[config.mk]
export PLATFORM = asap7
export DESIGN_NAME = hpc3_rnd_gen
export DESIGN_NICKNAME = d
export VERILOG_FILES = /design/src/rtl/hpc3_rnd_gen.sv
export SDC_FILE = /design/constraint.sdc
export NUM_CORES = 1
export LEC_CHECK = 0
export BUFFER_PORTS_ARGS = -buffer_cell BUFx3_ASAP7_75t_R
export CORE_ASPECT_RATIO = 0.7
export CORE_UTILIZATION = 39
export CORNER = TC
export DETAILED_ROUTE_END_ITERATION = 8
export PLACE_DENSITY_LB_ADDON = 0.3
export RECOVER_POWER = 25
export SETUP_SLACK_MARGIN = 40.0
export SYNTH_ARGS = -nofsm -noshare
export SYNTH_HDL_FRONTEND = slang
export SYNTH_SLANG_ARGS = --single-unit
[constraint.sdc]
# times in ps, capacitances in fF
create_clock -name clk -period 400 [get_ports clk]
set_clock_uncertainty 20 [all_clocks]
set_input_delay 80 -clock clk [delete_from_list [all_inputs] [get_ports clk]]
set_output_delay 80 -clock clk [all_outputs]
set_load 0.5 [all_outputs]
[src/rtl/hpc3_rnd_gen.sv]
// Fresh-randomness source for HPC3 masked gadgets: NL parallel xorshift128 lanes,
// seeded word by word over a valid/ready port, one RND_W-bit draw per enabled cycle.
module hpc3_rnd_gen #(
   parameter  int security_order = 1,
   localparam int RND_W          = security_order * (security_order + 1),
   localparam int NL             = (RND_W + 31) / 32
) (
   input  logic             clk,
   input  logic             rst_n,
   input  logic [31:0]      seed_in,
   input  logic             seed_valid,
   output logic             seed_ready,
   input  logic             reseed,
   input  logic             en,
   output logic [RND_W-1:0] r,
   output logic             r_valid,
   output logic             seeded
);

   localparam int NWORDS = 4 * NL;
   localparam int CNT_W  = $clog2(NWORDS);
   localparam logic [CNT_W-1:0] LAST_WORD = CNT_W'(NWORDS - 1);

   // Word index inside a lane: 0 = x, 1 = y, 2 = z, 3 = w.
   typedef logic [3:0][31:0] lane_t;
   typedef enum logic {ST_LOAD = 1'b0, ST_RUN = 1'b1} state_t;

   function automatic lane_t lane_step(input lane_t s);
      logic [31:0] t;
      lane_t       n;
      t    = s[0] ^ (s[0] << 5'd11);
      n[0] = s[1];
      n[1] = s[2];
      n[2] = s[3];
      n[3] = s[3] ^ (s[3] >> 5'd19) ^ t ^ (t >> 5'd8);
      return n;
   endfunction

   state_t             state_q, state_d;
   logic [CNT_W-1:0]   cnt_q, cnt_d;
   lane_t [NL-1:0]     lane_q, lane_d;
   logic [RND_W-1:0]   r_q, r_d;
   logic               r_valid_q, r_valid_d;
   logic               seeded_q, seeded_d;
   logic               seed_ready_q, seed_ready_d;
   lane_t [NL-1:0]     stepped_s;
   logic [RND_W-1:0]   draw_s;
   logic               hs_s;

   assign hs_s       = seed_valid & seed_ready_q;
   assign seed_ready = seed_ready_q;
   assign seeded     = seeded_q;
   assign r          = r_q;
   assign r_valid    = r_valid_q;

   // Candidate next state of every lane for an enabled step.
   always_comb begin
      stepped_s = lane_q;
      for (int i = 0; i < NL; i++) begin
         stepped_s[i] = lane_step(lane_q[i]);
      end
   end

   // Draw = low RND_W bits of the concatenated new w words, lane 0 lowest.
   always_comb begin
      draw_s = '0;
      for (int b = 0; b < RND_W; b++) begin
         draw_s[b] = stepped_s[b / 32][3][b % 32];
      end
   end

   // Next-state logic: reseed beats everything, then load or run behaviour.
   always_comb begin
      state_d   = state_q;
      cnt_d     = cnt_q;
      lane_d    = lane_q;
      r_d       = r_q;
      r_valid_d = 1'b0;
      if (reseed) begin
         state_d = ST_LOAD;
         cnt_d   = '0;
      end else begin
         case (state_q)
            ST_LOAD: begin
               if (hs_s) begin
                  for (int i = 0; i < NL; i++) begin
                     for (int j = 0; j < 4; j++) begin
                        lane_d[i][j] = (cnt_q == CNT_W'(4 * i + j)) ? seed_in : lane_q[i][j];
                     end
                  end
                  if (cnt_q == LAST_WORD) begin
                     state_d = ST_RUN;
                     cnt_d   = '0;
                     // An all-zero xorshift state is a fixed point; kick it out.
                     for (int i = 0; i < NL; i++) begin
                        lane_d[i][3] = (lane_d[i] == '0) ? 32'h0000_0001 : lane_d[i][3];
                     end
                  end else begin
                     cnt_d = cnt_q + CNT_W'(1);
                  end
               end else begin
                  cnt_d = cnt_q;
               end
            end
            ST_RUN: begin
               if (en) begin
                  lane_d    = stepped_s;
                  r_d       = draw_s;
                  r_valid_d = 1'b1;
               end else begin
                  r_valid_d = 1'b0;
               end
            end
            default: begin
               state_d = ST_LOAD;
               cnt_d   = '0;
            end
         endcase
      end
      seed_ready_d = (state_d == ST_LOAD);
      seeded_d     = (state_d == ST_RUN);
   end

   // State registers with synchronous active-low reset.
   always_ff @(posedge clk) begin
      if (!rst_n) begin
         state_q      <= ST_LOAD;
         cnt_q        <= '0;
         lane_q       <= '0;
         r_q          <= '0;
         r_valid_q    <= 1'b0;
         seeded_q     <= 1'b0;
         seed_ready_q <= 1'b1;
      end else begin
         state_q      <= state_d;
         cnt_q        <= cnt_d;
         lane_q       <= lane_d;
         r_q          <= r_d;
         r_valid_q    <= r_valid_d;
         seeded_q     <= seeded_d;
         seed_ready_q <= seed_ready_d;
      end
   end

endmodule

==> metrics.yaml, run 1 <==
status: "completed"
setup_viol: 0
endpoint_kind: "register"
critical_path_depth: 4
drc: 0
crit_chain: "BUFx10 > BUFx24 > AO21x1 > OA211x2"
final_nets: 1153
clockBufferDepth: 2
numPortBuffers: 41
first_iter_violations: 505
routed_wl_mm: 4.740
die_height_um: 17.91
syn_avg_cell_area_sq_um: 0.1332
critPathMaxFanout: 64
cts_tree: "built"
grt_max_degree: 126
track_usage_pct: 12.64
multi_input_area_sq_um: 91.11
rr_startpoint: "seeded$_SDFF_PN0_"
fin_crit_ps: 397.3
io_pins: 42
core-area_sq_um: 355.2
clkSinkCount: 135
power_density_nw_per_um2: 8044
vias: 12580
crit_family: "buffers and inverters"
gp_congestion: 0.6915
tns_ps: 0
clock_latency_ps: 84
slew_headroom_pct: 29.80
tightest_slew_ps: 224.6
holdWs_ps: 15.88
grt_busiest_layer: "M2"
ys_async_sr_fraction_pct: 0
overflow: 0
leakage_nw: 150.1
synthCells: 1059
grt_pass1_vias: 10170
seq_area_frac_synth_pct: 27.90
syn_to_final_growth_pct: 13.14
critPathSlowestCell: "DFFHQNx3"
setup.worst_path.end: "lane_q[120]$_SDFFE_PN0P_"
reg2reg_depth: 4
synth_cell_types: 36
total_power_mw: 1.284
wire_per_inst_um: 3.810
fp.dieW_um: 24.73
reg2reg_slack_ps: 3
crit_type: "reg2reg"
dieArea_sq_um: 443.1
cap_violations: 0
setup.worst_path.start_class: "register"
ir_drop_v: 0.004167
gr-usage-m4_pct: 6.645
drive_above_1_share_pct: 34.40
post-route-util_pct: 44.95
min_path_type: "in2reg"
synth_nets: 1096
period_share_pct: 99.34
grt_use_m2_pct: 32.34
stdcell_count: 1244
cts_root_buf: "BUFx8"
cp-startpoint: "seeded$_SDFF_PN0_"
n_antenna_cell: 0
yosys_warnings: 1
htree_num_levels: 4
finalHoldViolations: 0
start_util_pct: 39.73
fillers: 1640
num_rows: 58
drt-pass1-iter-count: 4
grt.m3_usage_pct: 21.44
max_stage_delay_ps: 70
syn_area_sq_um: 141.1
cp.required_ps: 452
r2r_end: "lane_q[120]$_SDFFE_PN0P_"
cts.clk_slew.worst_paths_ps: 12
detail-route-antenna-nets: 0
rsz0062_at_grt: "true"
finalMaxSlewViolations: 0
placed_cells: 1184
ys.flop_type: "DFFHQNx1"
cp.arrival_ps: 449
grt_pass1_wl_mm: 6.669
seqCellArea_sq_um: 39.42
vias_per_cell: 10.12
max_freq_ghz: 2.517
ys_ff_latch: 135
cts-buffers-inserted: 17
critPathBufInv: 2
dp_hpwl_mm: 3.318
[layout make-up]
| cell class | instances | share of cell area [%] |
|---|---|---|
| clock buffers | 30 | 5.041 |
| repair buffers | 146 | 9.215 |
| multi-input cells | 752 | 57.07 |
| clock inverters | 1 | 0.04566 |
| well taps | 116 | 2.119 |
| inverters | 64 | 1.817 |
| flip-flops and latches | 135 | 24.69 |
[worst reg2reg max path, stage delays in order, from the launching register on]
cell and delay [ps]:
DFFHQNx3 70, BUFx10 36, BUFx24 104, AO21x1 121, OA211x2 36
[cell usage after synthesis, types with 3 or more instances]
library cell / number / share of area (%)
OR2x2: 5 / 0.31
OA21x2: 20 / 1.4
OR5x1: 4 / 0.33
AO221x1: 91 / 9.4
INVx1: 63 / 2.0
AO21x1: 52 / 3.2
BUFx2: 102 / 5.3
NAND2x1: 40 / 2.5
NOR2x1: 13 / 0.81
AND3x1: 34 / 2.1
OA22x2: 5 / 0.52
OAI22x1: 3 / 0.31
AND2x2: 36 / 2.2
XOR2x2: 6 / 0.68
AOI21x1: 100 / 8.3
AND5x1: 12 / 0.99
AO32x1: 17 / 1.4
AOI22x1: 7 / 0.72
BUFx3: 4 / 0.25
AND4x1: 24 / 1.7
OR3x1: 31 / 1.9
AO22x1: 106 / 9.9
AO33x2: 8 / 0.83
AOI221x1: 9 / 1.3
DFFHQNx1: 135 / 28
XNOR2x2: 80 / 9.1
OA211x2: 39 / 3.2
[metal layers]
layer	part of all wire, %	routed length (um)
M7	0.042	2
M4	18	850
M6	0.25	12
M2	38	1802
M5	1.7	79
M3	42	1993
[what timing repair did]
action | in CTS | in global routing
endpoints found under the hold margin | 0 | 0
endpoints found under the setup margin | 12 | 64
setup buffers | 21 | 7
resized for setup | 24 | 6
pin swaps | 8 | 3
hold buffers | 0 | 0
[metrics by stage]
| stage | setup WS, ps | area, sq um |
|---|---|---|
| 2_1_floorplan | 40.68 | 141.2 |
| 3_3_place_gp | 13.73 | 147.7 |
| 3_5_place_dp | 8.913 | 147.7 |
| 4_1_cts | 28.58 | 158.6 |
| 5_1_grt | 17.54 | 159.7 |
| 6_report | 2.653 | 159.7 |
[kinds of logic after synthesis]
family          Yosys count  share of synthesized area, %
compound gates          461                         40.92
xor+xnor                 86                         9.775
flops                   135                         27.90
simple gates            205                         13.69
buf+inv                 172                         7.719
[sequential cells by signal (all words and copies together) (netlist names)]
register,cells
lane_q,128
cnt_q,2
r,2
r_valid,1
seed_ready,1
seeded,1
[power breakdown]
group / total, mW / switching [mW] / internal, mW
clock network: 0.616 / 0.194 / 0.422
logic: 0.232 / 0.107 / 0.125
registers: 0.436 / 0.0184 / 0.417
total: 1.28 / 0.320 / 0.964
[cells in the final DEF, fill, tap and decap left out, drive strengths merged]
cell type,synthesis,layout
XOR2,6,6
OAI21,2,2
AO22,106,106
NAND2,40,40
OR5,4,4
OA222,1,1
AND4,24,24
NAND3,1,1
AO32,17,17
OA22,5,5
AOI211,1,1
AND3,34,34
AO21,52,52
OA21,20,20
AOI21,100,100
OR2,5,5
AOI221,9,9
OR4,2,2
AO221,91,91
OA211,39,39
AND2,36,36
XNOR2,80,80
AO33,8,8
DFFHQN,135,135
NOR2,14,14
BUF,108,176
AND5,14,14
AOI22,7,7
OAI22,3,3
INV,64,65
OR3,31,31
[worst min path at each step]
| stage | startpoint | endpoint | slack (ps) | cells past startpoint |
|---|---|---|---|---|
| finish | reseed | cnt_q[1]$_SDFFE_PP0P_ | 16 | 3 |
| detailed placement | lane_q[64]$_SDFFE_PN0P_ | lane_q[64]$_SDFFE_PN0P_ | 48 | 1 |
| global placement | lane_q[64]$_SDFFE_PN0P_ | lane_q[64]$_SDFFE_PN0P_ | 48 | 1 |
| floorplan | lane_q[64]$_SDFFE_PN0P_ | lane_q[64]$_SDFFE_PN0P_ | 41 | 1 |
| CTS | reseed | cnt_q[1]$_SDFFE_PP0P_ | 13 | 3 |
| global route | reseed | cnt_q[1]$_SDFFE_PP0P_ | 14 | 3 |
No activity file was read; power rests on OpenSTA's default activity.
==> inputs of run 2 (changes only) <==
==> constraint.sdc (replaced) <==
# times in ps, capacitances in fF
create_clock -name clk -period 325 [get_ports clk]
set_clock_uncertainty 20 [all_clocks]
set_input_delay 65 -clock clk [delete_from_list [all_inputs] [get_ports clk]]
set_output_delay 65 -clock clk [all_outputs]
set_load 0.5 [all_outputs]
==> run 2 against run 1 <==
  * The flow now finishes with violations (setup timing)
  * Global-route usage rose by 1.5 points
  * Total power rose by 24%
  * Sequential power rose by 22%
  * Non-clock buffer count rose by 146
  * Worst setup slack got worse by 55 ps
  * Final area rose by 13%
  * Clock power rose by 14%
  * Hold slack got worse by 7.4 ps
  * Largest cell class unchanged
  * Critical path depth rose by 5
  * First-iteration DRC count rose by 19%
  * Combinational power rose by 53%
  * Clock-buffer cell count fell by 4
==> metrics.yaml, run 2 (synthesized netlist as in run 1, its figures left out) <==
status: "complete, but fails checks"
violations: "setup timing"
holdWs_ps: 8.482  # -7.403 ps
vias_per_cell: 9.796  # -3.2%
cts_tree: "built"
wire_per_inst_um: 3.937  # +3.3%
htree_num_levels: 4  # unchanged
cp.required_ps: 369  # -83 ps
largest_register_ffs: 128  # unchanged
reg2reg_depth: 9  # +5
regMostFlops: "lane_q"
setup_viol: 96  # +96
grt_max_degree: 111  # -12%
num_rows: 58  # unchanged
critPathBufInv: 2  # unchanged
most-common-layout-cells: "BUFx3 (197), DFFHQNx1 (133), AOI21x1 (100), AO221x1 (91), XNOR2x2 (80)"
dp_hpwl_mm: 3.663  # +10%
hold_start: "seed_valid"
setup.worst_path.start_class: "register"
clkSinkCount: 135  # unchanged
r2r_end: "lane_q[96]$_SDFFE_PN0P_"
cts_root_buf: "BUFx8"
core-area_sq_um: 355.2  # unchanged
whs_endpoint: "seeded$_SDFF_PN0_"
cp_common_cell: "AND5x1"
hold-path-cell-count: 5  # +2
seqCellArea_sq_um: 39.41  # about the same
total_power_mw: 1.586  # +24%
ir_drop_v: 0.004966  # +19%
rsz0062_at_grt: "true"
dieArea_sq_um: 443.1  # unchanged
cap_violations: 0  # unchanged
critPathMaxFanout: 15  # -77%
grt_pass1_vias: 11000  # +8.2%
leakage_nw: 192.9  # +29%
finalHoldViolations: 0  # unchanged
min_path_type: "in2reg"
cts.clk_slew.worst_paths_ps: 13  # about the same
finalMaxSlewViolations: 0  # unchanged
start_util_pct: 39.73  # unchanged
fp.dieW_um: 24.73  # unchanged
final_nets: 1300  # +13%
fin_crit_ps: 377.1  # -20.26 ps
drive_above_1_share_pct: 45.05  # +11 points
slew_headroom_pct: 39.48  # +9.7 points
multi_input_area_sq_um: 92.07  # +1.1%
critPathSlowestCell: "DFFHQNx2"
crit_chain: "BUFx6f > NOR2x2 > BUFx6f > AO21x1 > OA21x2 > AND5x1 > AND5x1 > AND5x1 > OA211x2"
track_usage_pct: 14.13  # +1.5 points
clock_latency_ps: 86  # +2 ps
grt_pass1_wl_mm: 7.349  # +10%
drt-pass1-iter-count: 5  # +1
overflow: 0  # unchanged
layout_setup_ws_ps: -52.08  # -54.74 ps
period_share_pct: 116.0  # +17 points
n_antenna_cell: 0  # unchanged
crit_family: "simple AND/OR/NAND/NOR gates"
io_pins: 42  # unchanged
detail-route-antenna-nets: 0  # unchanged
cts-buffers-inserted: 17  # unchanged
max_freq_ghz: 2.652  # +5.4%
gp_congestion: 0.6761  # -2.2%
max_stage_delay_ps: 74  # +5 ps
first_iter_violations: 599  # +19%
tightest_slew_ps: 193.7  # -30.98 ps
clockBufferDepth: 2  # unchanged
routed_wl_mm: 5.472  # +15%
power_density_nw_per_um2: 8798  # +9.4%
reg2reg_slack_ps: -52  # -55 ps
die_height_um: 17.91  # unchanged
rr_startpoint: "cnt_q[1]$_SDFFE_PP0P_"
drc: 0  # unchanged
fillers: 1660  # +1.2%
endpoint_kind: "register"
crit_type: "reg2reg"
final_common_cell: "BUFx3"
cp.arrival_ps: 421  # -28 ps
syn_to_final_growth_pct: 27.77
vias: 13620  # +8.2%
numPortBuffers: 41  # unchanged
run 2: worst register-to-register path: stages, from the launching register on:
cell	delay [ps]
DFFHQNx2	74
BUFx6f	34
NOR2x2	19
BUFx6f	22
AO21x1	20
OA21x2	22
AND5x1	41
AND5x1	37
AND5x1	41
OA211x2	27
run 2: power by group:
| part | switching [mW] | internal [mW] |
|---|---|---|
| Combinational | 0.157 | 0.199 |
| Sequential | 0.0173 | 0.513 |
| Clock | 0.240 | 0.460 |
run 2: how the worst max path moves through the flow:
stage	cells after the start	slack, ps	to	from
floorplan	8	-29	lane_q[96]$_SDFFE_PN0P_	cnt_q[0]$_SDFFE_PP0P_
global placement	9	-43	lane_q[96]$_SDFFE_PN0P_	cnt_q[1]$_SDFFE_PP0P_
detailed placement	9	-45	lane_q[96]$_SDFFE_PN0P_	cnt_q[1]$_SDFFE_PP0P_
CTS	8	-44	lane_q[96]$_SDFFE_PN0P_	cnt_q[1]$_SDFFE_PP0P_
global route	9	-57	lane_q[96]$_SDFFE_PN0P_	cnt_q[1]$_SDFFE_PP0P_
finish	9	-52	lane_q[96]$_SDFFE_PN0P_	cnt_q[1]$_SDFFE_PP0P_
run 2: area by class of cell:
class / count / area share, %
multi-input cells: 752 / 51.07
well taps: 116 / 1.876
clock buffers: 26 / 3.906
inverters: 64 / 1.617
flip-flops and latches: 135 / 21.86
repair buffers: 292 / 19.45
repair inverters: 1 / 0.04852
clock inverters: 4 / 0.1779
run 2: layer usage:
metal / wire length [um] / track usage [%]
M2: 1936 / 35.05
M3: 2208 / 23.66
M4: 1214 / 8.775
M5: 104 / 2.363
M6: 8 / 0
M7: 0 / 0
run 2: what timing repair did:
action,CTS,global route
pin swaps,35,22
cloned,20,10
endpoints found under the setup margin,129,129
gates resized for setup,137,43
endpoints found under the hold margin,1,0
hold buffers,1,0
setup buffers,20,10
run 2: per-stage QoR:
stage | area, sq um | std cells | utilization, % | setup WS [ps] | setup TNS, ps
global route | 180.3 | 1390 | 50.76 | -56.94 | -1546
CTS | 175.9 | 1370 | 49.52 | -44.13 | -44.13
floorplan | 142.5 | 1059 | - | -28.55 | -28.55
finish | 180.3 | 1390 | 50.76 | -52.08 | -858.0
global placement | 158.8 | 1299 | 44.71 | -42.95 | -251.8
detailed placement | 158.8 | 1299 | 44.71 | -45.30 | -282.4
==> inputs of run 3 (changes only) <==
--- a/config.mk
+++ b/config.mk
@@ -6,11 +6,11 @@
 export NUM_CORES = 1
 export LEC_CHECK = 0
 export BUFFER_PORTS_ARGS = -buffer_cell BUFx3_ASAP7_75t_R
-export CORE_ASPECT_RATIO = 0.7
+export CORE_ASPECT_RATIO = 1.75
 export CORE_UTILIZATION = 39
 export CORNER = TC
 export DETAILED_ROUTE_END_ITERATION = 8
-export PLACE_DENSITY_LB_ADDON = 0.3
+export PLACE_DENSITY = 0.67
 export RECOVER_POWER = 25
 export SETUP_SLACK_MARGIN = 40.0
 export SYNTH_ARGS = -nofsm -noshare
==> run 3 against run 2 <==
  * The run still ends with setup timing unresolved
  * Total power is 1.5% higher
  * Clock power is 5.0% higher
  * Clock-buffer cell count stayed put
  * Non-clock buffer count is 10 lower
  * Routed wire length is 1.7% lower
  * Combinational power is 3% lower
  * Highest routed layer is now M7
==> metrics.yaml, run 3 (synthesized netlist as in run 1, its figures left out) <==
status: "complete, but fails checks"
violations: "setup timing"
wire_per_inst_um: 3.708  # -5.8%
io_pins: 42  # unchanged
grt_pass1_vias: 11490  # +4.4%
routed_wl_mm: 5.377  # -1.7%
min_path_type: "in2reg"
dp_hpwl_mm: 3.788  # +3.4%
track_usage_pct: 14.24  # +0.11 points
final_common_cell: "BUFx3"
cts-buffers-inserted: 17  # unchanged
rsz0062_at_grt: "true"
holdWs_ps: 8.408  # -0.07382 ps
clkSinkCount: 135  # unchanged
largest_register_ffs: 128  # unchanged
ir_drop_v: 0.004692  # -5.5%
syn_to_final_growth_pct: 26.91
slew_headroom_pct: 52.78  # +13 points
cts.clk_slew.worst_paths_ps: 13  # about the same
reg2reg_slack_ps: -45  # +7 ps
htree_num_levels: 4  # unchanged
overflow: 0  # unchanged
hold_buffers: 0  # -1
critPathMaxFanout: 8  # -7
cap_violations: 0  # unchanged
setup.worst_path.end: "lane_q[96]$_SDFFE_PN0P_"
finalMaxSlewViolations: 0  # unchanged
grt_max_degree: 106  # -4.5%
first_iter_violations: 356  # -41%
layout_setup_ws_ps: -44.79  # +7.294 ps
detail-route-antenna-nets: 0  # unchanged
cts_tree: "built"
start_util_pct: 39.70  # about the same
leakage_nw: 185.4  # -3.9%
tightest_slew_ps: 151.1  # -42.57 ps
stdcell_count: 1450  # +4.3%
placed_cells: 1372  # +5.6%
gp_congestion: 0.6857  # +1.4%
endpoint_kind: "register"
post-route-util_pct: 50.38  # -0.39 points
dp_slack_ps: -48.69  # -3.390 ps
max_freq_ghz: 2.704  # +2.0%
clock_latency_ps: 84  # -3 ps
die_height_um: 27.16  # +52%
rr_startpoint: "cnt_q[0]$_SDFFE_PP0P_"
vias: 13250  # -2.7%
dpl_cell_area_sq_um: 161.1  # +1.4%
final_nets: 1290  # -0.77%
fp.dieW_um: 16.38  # -34%
fin_crit_ps: 369.8  # -7.294 ps
clockBufferDepth: 2  # unchanged
reg2reg_depth: 10  # +1
period_share_pct: 113.8  # -2.2 points
power_density_nw_per_um2: 8987  # +2.2%
grt_pass1_wl_mm: 7.411  # +0.84%
vias_per_cell: 9.140  # -6.7%
drc: 0  # unchanged
cp.required_ps: 370  # +2 ps
core-area_sq_um: 355.5  # about the same
numPortBuffers: 41  # unchanged
finalHoldViolations: 0  # unchanged
cp.arrival_ps: 415  # -6 ps
r2r_end: "lane_q[96]$_SDFFE_PN0P_"
crit_type: "reg2reg"
dieArea_sq_um: 444.9  # +0.40%
setup_viol: 55  # -43%
most-common-layout-cells: "BUFx3 (202), DFFHQNx1 (132), AOI21x1 (100), AO221x1 (91)"
cp-startpoint: "cnt_q[0]$_SDFFE_PP0P_"
cts_root_buf: "BUFx8"
final_area_sq_um: 179.1  # -0.68%
n_antenna_cell: 0  # unchanged
num_rows: 92  # +59%
drive_above_1_share_pct: 44.08  # -0.98 points
drt-pass1-iter-count: 4  # -1
setup.worst_path.start_class: "register"
regMostFlops: "lane_q"
==> run 3: changes by cell type in the layout (fill, tap and decap cells not counted), sizes merged <==
cell,before,now
INV,69,71
BUF,318,308
==> run 3: report_power, final <==
group	switching, mW	internal (mW)	leakage, nW
registers	0.0168	0.514	30.0
logic	0.154	0.190	143
clock network	0.250	0.485	12.1
==> run 3: worst min path at each step <==
stage,start,end,slack (ps),cells after the start
after floorplan,lane_q[64]$_SDFFE_PN0P_,lane_q[64]$_SDFFE_PN0P_,41,1
after global placement,lane_q[123]$_SDFFE_PN0P_,lane_q[123]$_SDFFE_PN0P_,49,1
after detailed placement,lane_q[123]$_SDFFE_PN0P_,lane_q[123]$_SDFFE_PN0P_,51,1
after CTS,reseed,cnt_q[1]$_SDFFE_PP0P_,5,3
after global routing,reseed,cnt_q[1]$_SDFFE_PP0P_,3,3
final,reseed,cnt_q[1]$_SDFFE_PP0P_,8,3
==> run 3: final cells by class <==
class                           instances  area [sq um]
Clock buffer                           26         7.348
Clock inverter                          6        0.5103
Fill cell                            1700         176.4
Inverter                               64         2.916
Multi-Input combinational cell        752         91.90
Sequential cell                       135         39.42
Tap cell                              184         5.365
Timing Repair Buffer                  282         31.52
Timing Repair inverter                  1       0.08748
==> run 3: timing repair <==
action                                  4_1_cts  5_1_grt
cloned                                       16        3
setup buffers                                23        3
pin swaps                                    35       12
gates resized for setup                     127       18
endpoints found under the setup margin      129      132
==> run 3: per-layer routing <==
layer,up-vias,track usage (%),wire [um]
M1,4459,-,-
M2,7308,25.79,1472
M3,1217,31.55,2863
M4,259,2.691,542
M5,6,8.477,471
M6,4,0.02869,1
M7,-,0.6157,27
==> run 3: critical path, stage by stage, from the launching register on <==
cell	delay, ps
DFFHQNx2	77
BUFx6f	32
NOR2x2	17
BUFx6f	21
BUFx3	20
AND3x1	24
OR3x1	21
OA21x2	23
AND4x1	30
AND5x1	41
OA211x2	27
==> run 3: through the flow <==
step	total power [mW]	TNS [ps]
CTS	1.600	-127.8
global route	1.632	-966.4
finish	1.609	-386.7
detailed placement	0.8498	-428.8
floorplan	0.7640	-28.55
global placement	0.8488	-370.0
